## config.mk

```make
export PLATFORM = ihp-sg13g2
export DESIGN_NAME = mem_req_initiator
export DESIGN_NICKNAME = d
export VERILOG_FILES = /design/src/rtl/mem_if_pkg.sv /design/src/rtl/mem_req_timer.sv /design/src/rtl/mem_req_initiator.sv
export SDC_FILE = /design/constraint.sdc
export NUM_CORES = 1
export LEC_CHECK = 0
export ABC_AREA = 1
export BUFFER_PORTS_ARGS = -buffer_cell sg13g2_buf_2
export CORE_ASPECT_RATIO = 0.75
export CORE_MARGIN = 24
export CORE_UTILIZATION = 55
export DETAILED_ROUTE_END_ITERATION = 16
export PLACE_DENSITY = 0.86
export RECOVER_POWER = 25
export REMOVE_ABC_BUFFERS = 1
export SLEW_MARGIN = 10
export SYNTH_ARGS = -nofsm -noshare
export SYNTH_HDL_FRONTEND = slang
export SYNTH_SLANG_ARGS = --single-unit
export TNS_END_PERCENT = 100
```

## constraint.sdc

```tcl
create_clock -name clk -period 1.7 [get_ports clk]
set_clock_uncertainty 0.15 [all_clocks]
set_input_delay 0.085 -clock clk [delete_from_list [all_inputs] [get_ports clk]]
set_output_delay 0.085 -clock clk [all_outputs]
set_load 0.1 [all_outputs]
```

## src/rtl/mem_if_pkg.sv

```systemverilog
// Shared types and default sizing for the memory request initiator and its timeout timer.
package mem_if_pkg;

   localparam int unsigned MEM_ADDR_W         = 4;
   localparam int unsigned MEM_DATA_W         = 32;
   localparam int unsigned MEM_TIMEOUT_CYCLES = 32;

   typedef enum logic [1:0] {
      IDLE = 2'd0,
      REQ  = 2'd1,
      GAP  = 2'd2
   } mem_req_state_e;

endpackage

```

## src/rtl/mem_req_timer.sv

```systemverilog
// REQ-phase watchdog: counts enabled cycles since the last clear and flags the final allowed cycle.
module mem_req_timer
   import mem_if_pkg::*;
#(
   parameter int unsigned TIMEOUT_CYCLES = MEM_TIMEOUT_CYCLES
)(
   input  logic clk,
   input  logic reset,
   input  logic clr_i,
   input  logic en_i,
   output logic expired_o
);

   localparam int unsigned CNT_W = $clog2(TIMEOUT_CYCLES + 1);

   logic [CNT_W-1:0] cnt_q;
   logic [CNT_W-1:0] cnt_d;

   always_comb begin
      cnt_d = cnt_q;
      if (clr_i) begin
         cnt_d = '0;
      end else if (en_i && (cnt_q != CNT_W'(TIMEOUT_CYCLES))) begin
         cnt_d = cnt_q + 1'b1;
      end
   end

   always_ff @(posedge clk) begin
      if (reset) begin
         cnt_q <= '0;
      end else begin
         cnt_q <= cnt_d;
      end
   end

   // cnt_q holds completed REQ cycles, so this marks the TIMEOUT_CYCLES-th one.
   assign expired_o = en_i && (cnt_q == CNT_W'(TIMEOUT_CYCLES - 1));

endmodule

```

## src/rtl/mem_req_initiator.sv

```systemverilog
// Single-outstanding memory request initiator; optional REQ timeout under MEM_REQ_TIMEOUT_EN.
// state | meaning:  IDLE | ready for a command ;  REQ | req_o high, waiting ready ;  GAP | rsp pulse, req_o low
module mem_req_initiator
   import mem_if_pkg::*;
#(
   parameter int unsigned ADDR_W         = MEM_ADDR_W,
   parameter int unsigned DATA_W         = MEM_DATA_W,
   parameter int unsigned TIMEOUT_CYCLES = MEM_TIMEOUT_CYCLES
)(
   input  logic              clk,
   input  logic              reset,
   input  logic              cmd_valid_i,
   output logic              cmd_ready_o,
   input  logic              cmd_rnw_i,
   input  logic [ADDR_W-1:0] cmd_addr_i,
   input  logic [DATA_W-1:0] cmd_wdata_i,
   output logic              rsp_valid_o,
   output logic [DATA_W-1:0] rsp_rdata_o,
   output logic              rsp_err_o,
   output logic              req_o,
   output logic              req_rnw_o,
   output logic [ADDR_W-1:0] req_addr_o,
   output logic [DATA_W-1:0] req_wdata_o,
   input  logic              req_ready_i,
   input  logic [DATA_W-1:0] req_rdata_i
);

   if ((ADDR_W < 1) || (DATA_W < 1) || (TIMEOUT_CYCLES < 1)) begin : g_bad_cfg
      $error("mem_req_initiator: ADDR_W, DATA_W and TIMEOUT_CYCLES must all be at least 1");
   end

   mem_req_state_e    state_q;
   logic              req_q;
   logic              req_rnw_q;
   logic [ADDR_W-1:0] req_addr_q;
   logic [DATA_W-1:0] req_wdata_q;
   logic              rsp_valid_q;
   logic [DATA_W-1:0] rsp_rdata_q;
   logic              cmd_fire;
   logic              timeout;

   assign cmd_ready_o = (state_q == IDLE) && !reset;
   assign cmd_fire    = cmd_valid_i && cmd_ready_o;

`ifdef MEM_REQ_TIMEOUT_EN
   logic rsp_err_q;

   mem_req_timer #(
      .TIMEOUT_CYCLES (TIMEOUT_CYCLES)
   ) u_timer (
      .clk       (clk),
      .reset     (reset),
      .clr_i     (cmd_fire),
      .en_i      (state_q == REQ),
      .expired_o (timeout)
   );

   assign rsp_err_o = rsp_err_q;
`else
   assign timeout   = 1'b0;
   assign rsp_err_o = 1'b0;
`endif

   always_ff @(posedge clk) begin
      if (reset) begin
         state_q     <= IDLE;
         req_q       <= 1'b0;
         req_rnw_q   <= 1'b0;
         req_addr_q  <= '0;
         req_wdata_q <= '0;
         rsp_valid_q <= 1'b0;
         rsp_rdata_q <= '0;
`ifdef MEM_REQ_TIMEOUT_EN
         rsp_err_q   <= 1'b0;
`endif
      end else begin
         rsp_valid_q <= 1'b0;
         unique case (state_q)
            IDLE: begin
               if (cmd_fire) begin
                  state_q     <= REQ;
                  req_q       <= 1'b1;
                  req_rnw_q   <= cmd_rnw_i;
                  req_addr_q  <= cmd_addr_i;
                  req_wdata_q <= cmd_wdata_i;
               end
            end
            REQ: begin
               // Ready is checked first so a completion on the timeout edge still succeeds.
               if (req_ready_i) begin
                  state_q     <= GAP;
                  req_q       <= 1'b0;
                  rsp_valid_q <= 1'b1;
                  rsp_rdata_q <= req_rnw_q ? req_rdata_i : '0;
`ifdef MEM_REQ_TIMEOUT_EN
                  rsp_err_q   <= 1'b0;
`endif
               end else if (timeout) begin
                  state_q     <= GAP;
                  req_q       <= 1'b0;
                  rsp_valid_q <= 1'b1;
                  rsp_rdata_q <= '0;
`ifdef MEM_REQ_TIMEOUT_EN
                  rsp_err_q   <= 1'b1;
`endif
               end
            end
            GAP: begin
               state_q <= IDLE;
            end
            default: begin
               state_q <= IDLE;
               req_q   <= 1'b0;
            end
         endcase
      end
   end

   assign req_o       = req_q;
   assign req_rnw_o   = req_rnw_q;
   assign req_addr_o  = req_addr_q;
   assign req_wdata_o = req_wdata_q;
   assign rsp_valid_o = rsp_valid_q;
   assign rsp_rdata_o = rsp_rdata_q;

endmodule

```

-- Word-level counts from Yosys, hierarchy flattened
Index checks and enable logic that the tools add are counted.
- flip-flop bits (word level): 73
- bits of input ports: 73
- output and inout bits: 73
- logic and storage cells: 31
- equal/unequal tests: 4
- muxes and demuxes: 9
- bitwise logic cells: 2
- reduce and logical (&&, ||, !) cells: 9
- operator list (operator ; number):
    two-way mux 32 bit ; 2
    AND reduction 2 bit ; 3
    two-way mux 2 bit ; 2
    != test 2 bit, second input constant ; 2
    one-hot mux 2 bit (2 select lines) ; 1
    two-way mux 1 bit ; 3
    one-hot mux 1 bit (3 select lines) ; 1
    AND reduction 3 bit ; 1
    == test 2 x 1 -> 1 bit, second input constant ; 1
    == test 2 bit, second input constant ; 1
    logical AND 1 bit ; 2
    logical NOT 2 bit ; 1
    inverter 1 bit ; 2
    OR reduction 2 bit ; 1
    logical NOT 1 bit ; 1

-- Depth between registers and ports, before layout
Gate-level depths: netlist of run 1.
- depth in word-level cells: 5
- depth in mapped cells: 7
- mapped depth without buffers: 5

-- Worst setup path before layout of run 1
OpenSTA, ideal clock, no wires.
- path type: flip-flop to output port
- start: register state_q[1]
- end: output port cmd_ready_o
- arrival: 1.138 ns
- setup slack: 0.327 ns
- cell stages (with the launch flop): 2
- path buffers: 0
- path through: dfrbpq_1 nor3_1
- longest elaborated chain between the ends: 2
- ends and longest elaborated chain (element ; RTL line ; source):
    start, declared ; mem_req_initiator.sv:32 ; mem_req_state_e state_q;
    start signal, assigned ; mem_req_initiator.sv:66 ; state_q <= IDLE;
    start signal, assigned ; mem_req_initiator.sv:81 ; state_q <= REQ;
    start signal, assigned ; mem_req_initiator.sv:91 ; state_q <= GAP;
    logical NOT 2 bit ; mem_req_initiator.sv:42 ; assign cmd_ready_o = (state_q == IDLE) && !reset;
    logical AND 1 bit ; mem_req_initiator.sv:42 ;
    end, declared ; mem_req_initiator.sv:13 ; output logic cmd_ready_o,
Every way passes these cells.

-- Worst setup path after layout of run 1
- start: register state_q[0]
- end: register req_wdata_q[8], in the netlist req_wdata_o[8]
- longest elaborated chain between the ends: 4
- ends and longest elaborated chain (element ; RTL line ; source):
    logical NOT 2 bit (*) ; mem_req_initiator.sv:42, mem_req_initiator.sv:78 ;
    logical AND 1 bit ; mem_req_initiator.sv:42 ;
    logical AND 1 bit ; mem_req_initiator.sv:43 ; assign cmd_fire = cmd_valid_i && cmd_ready_o;
    AND reduction 2 bit (no line) (*) ; n/a ;
    end signal, assigned ; mem_req_initiator.sv:85 ; req_wdata_q <= cmd_wdata_i;
    end, declared ; mem_req_initiator.sv:36 ; logic [DATA_W-1:0] req_wdata_q;
Mark *: on every way between the ends. The rest lies on a longest branch, timed or not.
A chain may end at the register's enable or synchronous reset.

==> metrics, run 1 <==
Flop pwr share=0.553; Hold WC Path Type=in -> reg; RSZ-0062 raised after global routing=false; Clk pwr share=0.273; DRC viols=0; internal power=roughly 3.4 mW; H-tree Lvls=4; Root Driver=buf_4; drt via density=5.23; Slew headroom=0.822; register area share after synthesis=0.527; pin count of the biggest net entering global routing=17; Slew @ Worst Pin=~450 ps; hold-critical path depth=5; Metal3 Use GR=0.127; # setup viols final=0; Fmax=roughly 640 MHz; power density over the cells=about 430 mW/mm2; chip width=between 150 and 200 um; post-synth top area cell=dfrbpq_1; placed cells=670; Design Area, Final=just over 0.01 mm2; n_diodes=0; drt initial violations=390; crit path max fanout=8; Min Clock Period, post-route=1560 ps; period utilization=0.918; gr busiest metal=Metal2; n_taps=0; Final WS setup=139 ps; post-synth top area share=0.527; switching power total=0.988 mW; post-DP HPWL=roughly 13 mm; Reg clk slew, reported paths=approximately 30 ps; IO Pins=146; critical path data required time=1770 ps; # rows=24; Skew-Pair Late Insertion Delay=roughly 330 ps; number of buffers created by CTS=17; Post-Syn Area=between 0.006 and 0.007 mm2; Avg Cell Area, Syn=approximately 16 um2; WS Path Type=reg -> reg; flops & latches, synth=73; critical path startpoint category=flip-flop; logic gate share of total power=0.174; buffers added on ports=between 100 and 150; Leak=between 150 and 200 nW; initial antenna violation count=0; count of different cell masters after synthesis=20; fillcell total=between 300 and 400; Detailed Routing Iterations Pass 1=4; Reg2Reg Depth=8; routed wl Metal4=1.14 mm; DRT antenna net count=0; max-fanout violation count=1; TritonCTS clock tree=built; vias in the first global route=about 3900; routed wire length=about 19 mm; post-CTS setup buffer count=0; Die Area=roughly 0.025 mm2; grt Metal4 use=0.00657; Place WS=around 390 ps; failing checks=fanout limit; first-pass GRT wire length=between 20 and 30 mm; Critical Path AT=between 1500 and 2000 ps; area grow syn2layout=50.6%; outcome=finished with violations; Peak VDD IR=about 0.0095 V; Max-Cap Viols=0; initial core utilization=0.584; nets=835; Metal3 routed WL=roughly 6.7 mm; core area=around 0.012 mm2; Finished Layout Cells=around 770; CTS max path bufs=2; Pins Over Slew Limit=0; wire length on Metal2=around 12 mm; Final Hold Violating Endpoints=0; DR vias=approximately 4000; gr usage total=0.103; area post-placement=between 0.008 and 0.009 mm2; Wirelength per Cell=roughly 25 um; GRT Residual Overflow=0; GRT Metal2 Usage=0.297; crit end category=flip-flop; gpl congestion=0.530; die outline height=roughly 140 um; Syn. warnings=1; main area contributors after synthesis=dfrbpq_1, nand2_1, nand2b_2; cells after synthesis=437; Sinks on Clock Net=73; Sw Share=0.224; share of layout cells above drive strength 1=0.207
-- critical path: stages (launching register included) --
cell	delay (ps)
dfrbpq_1	210
nor2_1	100
buf_2	130
buf_2	130
buf_1	140
nand4_1	110
dlygate4sd3_1	410
nand2_1	40
nor2b_1	30
-- cell families (layout without fill, tap and decap cells) --
family / Yosys count / count (layout) / synth area share
compound gates: 2 / 2 / 0.00267
buf+inv: 75 / 333 / 0.0815
flops: 73 / 73 / 0.527
other cells: 2 / 74 / 0.00214
simple gates: 285 / 285 / 0.387
-- power by group through the flow --
stage          Sequential (mW)  Combinational (mW)  Clock, mW
6_report                  2.44               0.766       1.21
5_1_grt                   2.44               0.814       1.30
4_1_cts                   2.44               0.752       1.21
3_5_place_dp              2.46               0.648          0
3_3_place_gp              2.46               0.638          0
2_1_floorplan             2.70               0.214          0
-- layer usage --
metal / part of all wire / vias up
Metal1: - / 2015
Metal2: 0.59 / 1827
Metal3: 0.35 / 171
Metal4: 0.059 / 0
Metal5: 0 / -
-- cell usage after synthesis --
cell and instances:
dfrbpq_1 73, nand4_1 37, inv_2 2, buf_2 7
nor2b_1 37, nand3b_1 1, tiehi 1, buf_4 2
nand2b_2 29, tielo 1, nand3_1 35, buf_1 24
inv_1 37, nor2_2 1, buf_8 3, nor2_1 2
o21ai_1 2, nand2b_1 40, nor3_1 1, nand2_1 102
-- cell usage in the layout, fill, tap and decap left out, drive strengths merged, types with 2 or more instances in the layout --
cell         instances
dfrbpq              73
nand3               35
nand4               37
nor2b               37
inv                 46
buf                214
nor2                 3
nand2b              69
o21ai                2
nand2              102
dlygate4sd3         73
tiehi               73
-- timing repair --
item | 4_1_cts | 5_1_grt
gates resized for setup | 0 | 2
hold buffers | 73 | 0
setup endpoints to repair | 0 | 2
endpoints found under the hold margin | 73 | 0
-- worst paths after layout --
path,slack [ps],end,start
worst min register to register,150,rsp_rdata_o[1]$_SDFFE_PP0P_,rsp_rdata_o[1]$_SDFFE_PP0P_
worst max register to register,140,req_wdata_o[8]$_SDFFE_PP0P_,state_q[0]$_SDFFE_PP0P_
worst max-delay path,140,req_wdata_o[8]$_SDFFE_PP0P_,state_q[0]$_SDFFE_PP0P_
worst min-delay path,50,req_wdata_o[6]$_SDFFE_PP0P_,cmd_valid_i
-- state kept, by name (all words and copies together) (netlist names) --
signal	count
state_q	2
rsp_valid_o	1
req_addr_o	4
rsp_rdata_o	32
req_o	1
req_rnw_o	1
req_wdata_o	32
-- layout make-up --
| cell class | count | area, um2 | share of cell area |
|---|---|---|---|
| timing repair buffer | 270 | 2820 | 0.276 |
| inverter | 39 | 216 | 0.0211 |
| sequential | 73 | 3580 | 0.350 |
| clock inverter | 7 | 38.1 | 0.00373 |
| multi-input combinational | 287 | 2650 | 0.259 |
| tie | 74 | 537 | 0.0525 |
| clock buffer | 17 | 392 | 0.0383 |
-- stage by stage --
step,TNS (ps),util,power (mW),hold WS [ps]
after global routing,0,0.880,4.56,50.7
after detailed placement,0,0.745,3.11,111
after floorplan,-48050,-,2.92,-9.15
after global placement,0,0.745,3.10,108
after CTS,0,0.885,4.40,24.2
final,0,0.880,4.41,49.2
No activity file was read; power rests on OpenSTA's default activity.
==> run 2, diff against run 1 <==
--- a/config.mk
+++ b/config.mk
@@ -5,11 +5,10 @@
 export SDC_FILE = /design/constraint.sdc
 export NUM_CORES = 1
 export LEC_CHECK = 0
-export ABC_AREA = 1
 export BUFFER_PORTS_ARGS = -buffer_cell sg13g2_buf_2
 export CORE_ASPECT_RATIO = 0.75
 export CORE_MARGIN = 24
-export CORE_UTILIZATION = 55
+export CORE_UTILIZATION = 53
 export DETAILED_ROUTE_END_ITERATION = 16
 export PLACE_DENSITY = 0.86
 export RECOVER_POWER = 25
==> metrics, run 2 <==
outcome=finished with violations; failing checks=fanout limit; Util after Layout=0.883 (+0.00374); Final WS setup=68.0 ps (-71.0 ps); Place WS=363 ps (-28.2 ps); gpl congestion=0.558 (+5.4%); Fmax=613 MHz (-4.3%); period utilization=0.960 (+0.0418); DRT antenna net count=0 (unchanged); Sw Share=0.220 (-0.00395); Slew headroom=0.817 (-0.00581); CTS max path bufs=2 (unchanged); fillcell total=338 (-12%); drt initial violations=258 (-34%); critical path startpoint category=primary input; switching power total=0.963 mW (-2.5%); n_taps=0 (unchanged); core area=0.0107 mm2 (-7.8%); Post-Syn Area=0.00609 mm2 (-10%); Peak VDD IR=0.00841 V (-12%); internal power=3.42 mW (-0.26%); main area contributors after synthesis=dfrbpq_1, mux2_1, nand2_1; cells after synthesis=309 (-29%); Min Clock Period, post-route=1630 ps (+71.0 ps); logic gate share of total power=0.165 (-0.009); gr usage total=0.100 (-0.00276); # rows=23 (-4.2%); DRC viols=0 (unchanged); Avg Cell Area, Syn=19.7 um2 (+27%); post-DP HPWL=11.5 mm (-12%); Flop pwr share=0.561 (+0.008); IO Pins=146 (unchanged); Leak=167 nW (-5.7%); GRT Residual Overflow=0 (unchanged); drt via density=5.18 (-1.0%); TritonCTS clock tree=built; WS Path Type=in -> reg; critical path data required time=1760 ps (about the same); share of layout cells above drive strength 1=0.220 (+0.0128); Wirelength per Cell=28.0 um (+11%); Finished Layout Cells=636 (-17%); power density over the cells=462 mW/mm2 (+7.1%); nets=704 (-16%); vias in the first global route=3426 (-13%); initial core utilization=0.568 (-0.0164); ys flop type=dfrbpq_1; Tot Pwr=4.38 mW (-0.77%); Root Driver=buf_4; H-tree Lvls=4 (unchanged); flops & latches, synth=73 (unchanged); crit path max fanout=8 (unchanged); crit end category=flip-flop; synth cell count leaders=dfrbpq_1, nand2_1, nor2b_1; buffers added on ports=144 (unchanged); Detailed Routing Iterations Pass 1=5 (+1); post-synth top area share=0.587 (+0.0608); DR vias=3293 (-18%); post-synth top area cell=dfrbpq_1; chip width=172 um (-2.6%); Sinks on Clock Net=73 (unchanged); pin count of the biggest net entering global routing=17 (unchanged); Critical Path AT=1690 ps (+60 ps); Hold WC Path Type=reg -> reg; Die Area=0.0242 mm2 (-4.9%); Skew-Pair Late Insertion Delay=330 ps (about the same); Syn. warnings=1 (unchanged); Clk pwr share=0.275 (+0.002); Hold Slack=144 ps (+94.7 ps); commonest non-fill, non-tap cells in the layout=buf_2, dlygate4sd3_1, dfrbpq_1, tiehi, buf_1; n_diodes=0 (unchanged); routed wire length=17.8 mm (-8.3%); Reg area=0.00358 mm2 (unchanged); most common cell in the synthesized netlist=dfrbpq_1; Max-Cap Viols=0 (unchanged); number of buffers created by CTS=17 (unchanged); Reg clk slew, reported paths=30 ps (about the same); CTS resizes=0 (unchanged); Final Hold Violating Endpoints=0 (unchanged); Multi-input gate area=0.00217 mm2 (-18%); first-pass GRT wire length=26.3 mm (-9.4%); count of different cell masters after synthesis=21 (+5.0%); Pins Over Slew Limit=0 (unchanged); initial antenna violation count=0 (unchanged); placed cells=532 (-21%); Slew @ Worst Pin=460 ps (+14.6 ps); # setup viols final=0 (unchanged); die outline height=141 um (-2.4%); register area share after synthesis=0.587 (+0.0608); commonest non-fill, non-tap cell in the layout=buf_2; area grow syn2layout=55.6%; max-fanout violation count=1 (unchanged)
## run 2: through the flow
stage	instance area (um2)	setup TNS (ps)
floorplan	6280	-11200
finish	9470	0
CTS	9520	0
global route	9470	-9.42
detailed placement	7820	0
global placement	7820	0
## run 2: power by group through the flow
| stage | logic [mW] | registers (mW) | clock network [mW] |
|---|---|---|---|
| 4_1_cts | 0.702 | 2.45 | 1.19 |
| 6_report | 0.721 | 2.46 | 1.20 |
| 3_3_place_gp | 0.583 | 2.47 | 0 |
| 2_1_floorplan | 0.150 | 2.74 | 0 |
| 3_5_place_dp | 0.590 | 2.47 | 0 |
| 5_1_grt | 0.754 | 2.46 | 1.29 |
## run 2: worst paths after layout
path / cells after the start / startpoint / slack [ps] / endpoint
worst max-delay path: 8 / reset / 70 / req_wdata_o[11]$_SDFFE_PP0P_
worst min-delay path: 2 / rsp_rdata_o[13]$_SDFFE_PP0P_ / 140 / rsp_rdata_o[13]$_SDFFE_PP0P_
worst max register to register: 6 / state_q[0]$_SDFFE_PP0P_ / 90 / rsp_rdata_o[23]$_SDFFE_PP0P_
worst min register to register: 2 / rsp_rdata_o[13]$_SDFFE_PP0P_ / 140 / rsp_rdata_o[13]$_SDFFE_PP0P_
## run 2: area by class of cell
class / count / area share
timing repair buffer: 255 / 0.292
tie: 74 / 0.0567
multi-input combinational: 210 / 0.229
clock inverter: 7 / 0.00402
clock buffer: 17 / 0.0414
sequential: 73 / 0.378
## run 2: worst max-delay path: stages
cell           delay (ps)
dlygate4sd3_1         360
buf_2                 120
buf_1                 130
buf_1                 200
buf_1                 200
nor2b_1                70
mux2_1                130
dlygate4sd3_1         400
## run 2: repair_timing
item | in CTS | in global routing
endpoints found under the setup margin | 0 | 1
setup buffers | 0 | 2
endpoints found under the hold margin | 72 | 0
hold buffers | 78 | 0
## run 2: metal layers
layer	track usage	routed length (um)
Metal2	0.255	9270
Metal3	0.153	7660
Metal4	0.00446	846
Metal5	0	0
## run 2: cells by family (layout without fill, tap and decap cells)
group | Yosys count | after routing | synth area share
and+or+nand+nor | 139 | 139 | 0.193
other | 2 | 74 | 0.00238
muxes | 37 | 37 | 0.113
DFF | 73 | 73 | 0.587
AOI/OAI and AO/OA | 34 | 34 | 0.0507
buffers and inverters | 24 | 279 | 0.0542
==> run 3, diff against run 2 <==
--- a/config.mk
+++ b/config.mk
@@ -8,13 +8,14 @@
 export BUFFER_PORTS_ARGS = -buffer_cell sg13g2_buf_2
 export CORE_ASPECT_RATIO = 0.75
 export CORE_MARGIN = 24
-export CORE_UTILIZATION = 53
+export CORE_UTILIZATION = 45
 export DETAILED_ROUTE_END_ITERATION = 16
-export PLACE_DENSITY = 0.86
+export PLACE_DENSITY = 0.74
 export RECOVER_POWER = 25
 export REMOVE_ABC_BUFFERS = 1
 export SLEW_MARGIN = 10
 export SYNTH_ARGS = -nofsm -noshare
 export SYNTH_HDL_FRONTEND = slang
+export SYNTH_HIERARCHICAL = 1
 export SYNTH_SLANG_ARGS = --single-unit
 export TNS_END_PERCENT = 100
==> metrics, run 3 <==
Avg Cell Area, Syn=19.7 um2 (unchanged); Detailed Routing Iterations Pass 1=4 (-1); post-synth top area cell=dfrbpq_1; commonest non-fill, non-tap cells in the layout=buf_2, dlygate4sd3_1, dfrbpq_1, tiehi, buf_1; Peak VDD IR=0.0128 V (+53%); Top Metal Used=Metal4; critical path data required time=1770 ps (about the same); outcome=finished with violations; number of buffers created by CTS=17 (unchanged); first-pass GRT wire length=24.6 mm (-6.4%); routed wl Metal4=265 um (-69%); Hold WC Path Type=reg -> reg; Metal3 routed WL=7.59 mm (-0.97%); vias in the first global route=3341 (-2.5%); CP max stage delay=370 ps (-30 ps); area grow syn2layout=56.4%; Critical Path AT=1690 ps (about the same); drt initial violations=207 (-20%); Root Driver=buf_4; max-fanout violation count=1 (unchanged); Place WS=437 ps (+74.5 ps); initial core utilization=0.481 (-0.0866); share of layout cells above drive strength 1=0.217 (-0.00294); ys flop type=dfrbpq_1; Reg clk slew, reported paths=30 ps (about the same); post-DP HPWL=11.7 mm (+2.4%); Util after Layout=0.752 (-0.131); die outline height=149 um (+5.6%); flops & latches, synth=73 (unchanged); period utilization=0.953 (-0.00691); IO Pins=146 (unchanged); Skew-Pair Late Insertion Delay=340 ps (about the same); post-synth top area share=0.587 (unchanged); gr usage total=0.0835 (-0.0165); power density over the cells=458 mW/mm2 (-0.93%); initial antenna violation count=0 (unchanged); WS Path Type=in -> reg; Die Area=0.0271 mm2 (+12%); fillcell total=526 (+56%); # rows=25 (+8.7%); H-tree Lvls=4 (unchanged); critical path startpoint category=primary input; Post-Syn Area=0.00609 mm2 (unchanged); buffers added on ports=144 (unchanged); count of different cell masters after synthesis=21 (unchanged); Final Hold Violating Endpoints=0 (unchanged); Sinks on Clock Net=73 (unchanged); Slew headroom=0.818 (+0.00134); synth cell count leaders=dfrbpq_1, nand2_1, nor2b_1; Syn. warnings=3 (+2); Fmax=617 MHz (+0.72%); DRC viols=0 (unchanged); most common cell in the synthesized netlist=dfrbpq_1; setup TNS=0 ps (unchanged); commonest non-fill, non-tap cell in the layout=buf_2; n_taps=0 (unchanged); Slew @ Worst Pin=457 ps (-3.35 ps); core area=0.0127 mm2 (+18%); Min Clock Period, post-route=1620 ps (-11.7 ps); n_diodes=0 (unchanged); Hold Slack=140 ps (-3.52 ps); slowest CP cell=dlygate4sd3_1; # setup viols final=0 (unchanged); Wirelength per Cell=26.0 um (-6.9%); Pins Over Slew Limit=0 (unchanged); gpl congestion=0.577 (+3.3%); nets=708 (+0.57%); crit end category=flip-flop; worst-path cell chain=dlygate4sd3_1 -> buf_2 -> nor3_2 -> and2_2 -> buf_2 -> buf_2 -> mux2_1 -> dlygate4sd3_1; TritonCTS clock tree=built; drt via density=4.85 (-6.4%); Tot Pwr=4.36 mW (-0.46%); RSZ-0062 raised after global routing=false; Most Frequent Cell on Critical Path=buf_2; Max-Cap Viols=0 (unchanged); pin count of the biggest net entering global routing=17 (unchanged); Final WS setup=79.8 ps (+11.7 ps); crit path max fanout=8 (unchanged); register area share after synthesis=0.587 (unchanged); cells after synthesis=309 (unchanged); DRT antenna net count=0 (unchanged); DR vias=3102 (-5.8%); chip width=182 um (+6.1%); CTS max path bufs=2 (unchanged); CTS resizes=0 (unchanged); Leak=277 nW (+66%); main area contributors after synthesis=dfrbpq_1, mux2_1, nand2_1; wire length on Metal2=8.81 mm (-5.0%); failing checks=fanout limit; GRT Residual Overflow=0 (unchanged); routed wire length=16.7 mm (-6.3%)
==> run 3: kinds of logic after synthesis <==
group / after synthesis / share of synthesized area
multiplexers: 37 / 0.113
other: 2 / 0.00238
AO/OA/AOI/OAI: 34 / 0.0507
AND/OR/NAND/NOR: 139 / 0.193
flip-flops: 73 / 0.587
buffers and inverters: 24 / 0.0542
==> run 3: final cells by class <==
type / count / area (um2) / area share
clock buffer: 17 / 392 / 0.0412
tie: 74 / 537 / 0.0564
multi-input combinational: 210 / 2170 / 0.228
sequential: 73 / 3580 / 0.376
clock inverter: 7 / 38.1 / 0.00400
timing repair buffer: 259 / 2810 / 0.295
==> run 3: worst paths after layout <==
path,end,slack [ps],start,depth (start not counted)
min reg2reg,rsp_rdata_o[15]$_SDFFE_PP0P_,140,rsp_rdata_o[15]$_SDFFE_PP0P_,2
max,req_rnw_o$_SDFFE_PP0P_,80,reset,8
max reg2reg,req_rnw_o$_SDFFE_PP0P_,80,state_q[0]$_SDFFE_PP0P_,6
min,rsp_rdata_o[15]$_SDFFE_PP0P_,140,rsp_rdata_o[15]$_SDFFE_PP0P_,2
==> run 3: power breakdown <==
part           switching, mW  total [mW]  internal (mW)
clock                  0.474        1.20          0.721
combinational          0.437       0.710          0.272
sequential            0.0309        2.45           2.42
==> run 3: what timing repair did <==
| action | CTS | global route |
|---|---|---|
| endpoints found under the setup margin | 0 | 1 |
| setup buffers | 0 | 1 |
| hold buffers | 80 | 0 |
| hold endpoints to repair | 71 | 0 |
==> run 3: through the flow <==
step | instance area [um2] | std cells
2_1_floorplan | 6280 | 357
3_3_place_gp | 7840 | 535
3_5_place_dp | 7840 | 535
4_1_cts | 9570 | 639
5_1_grt | 9520 | 640
6_report | 9520 | 640
==> run 3: worst max-delay path, delay by kind of cell <==
| kind | cells | cell delay [ps] |
|---|---|---|
| buf+inv | 5 | 1170 |
| mux | 1 | 180 |
| simple gates | 2 | 250 |
==> run 3: per-layer routing <==
layer,GRT usage,vias to the layer above
Metal1,-,1644
Metal2,0.207,1409
Metal3,0.136,49
Metal4,0,0
Metal5,0,-
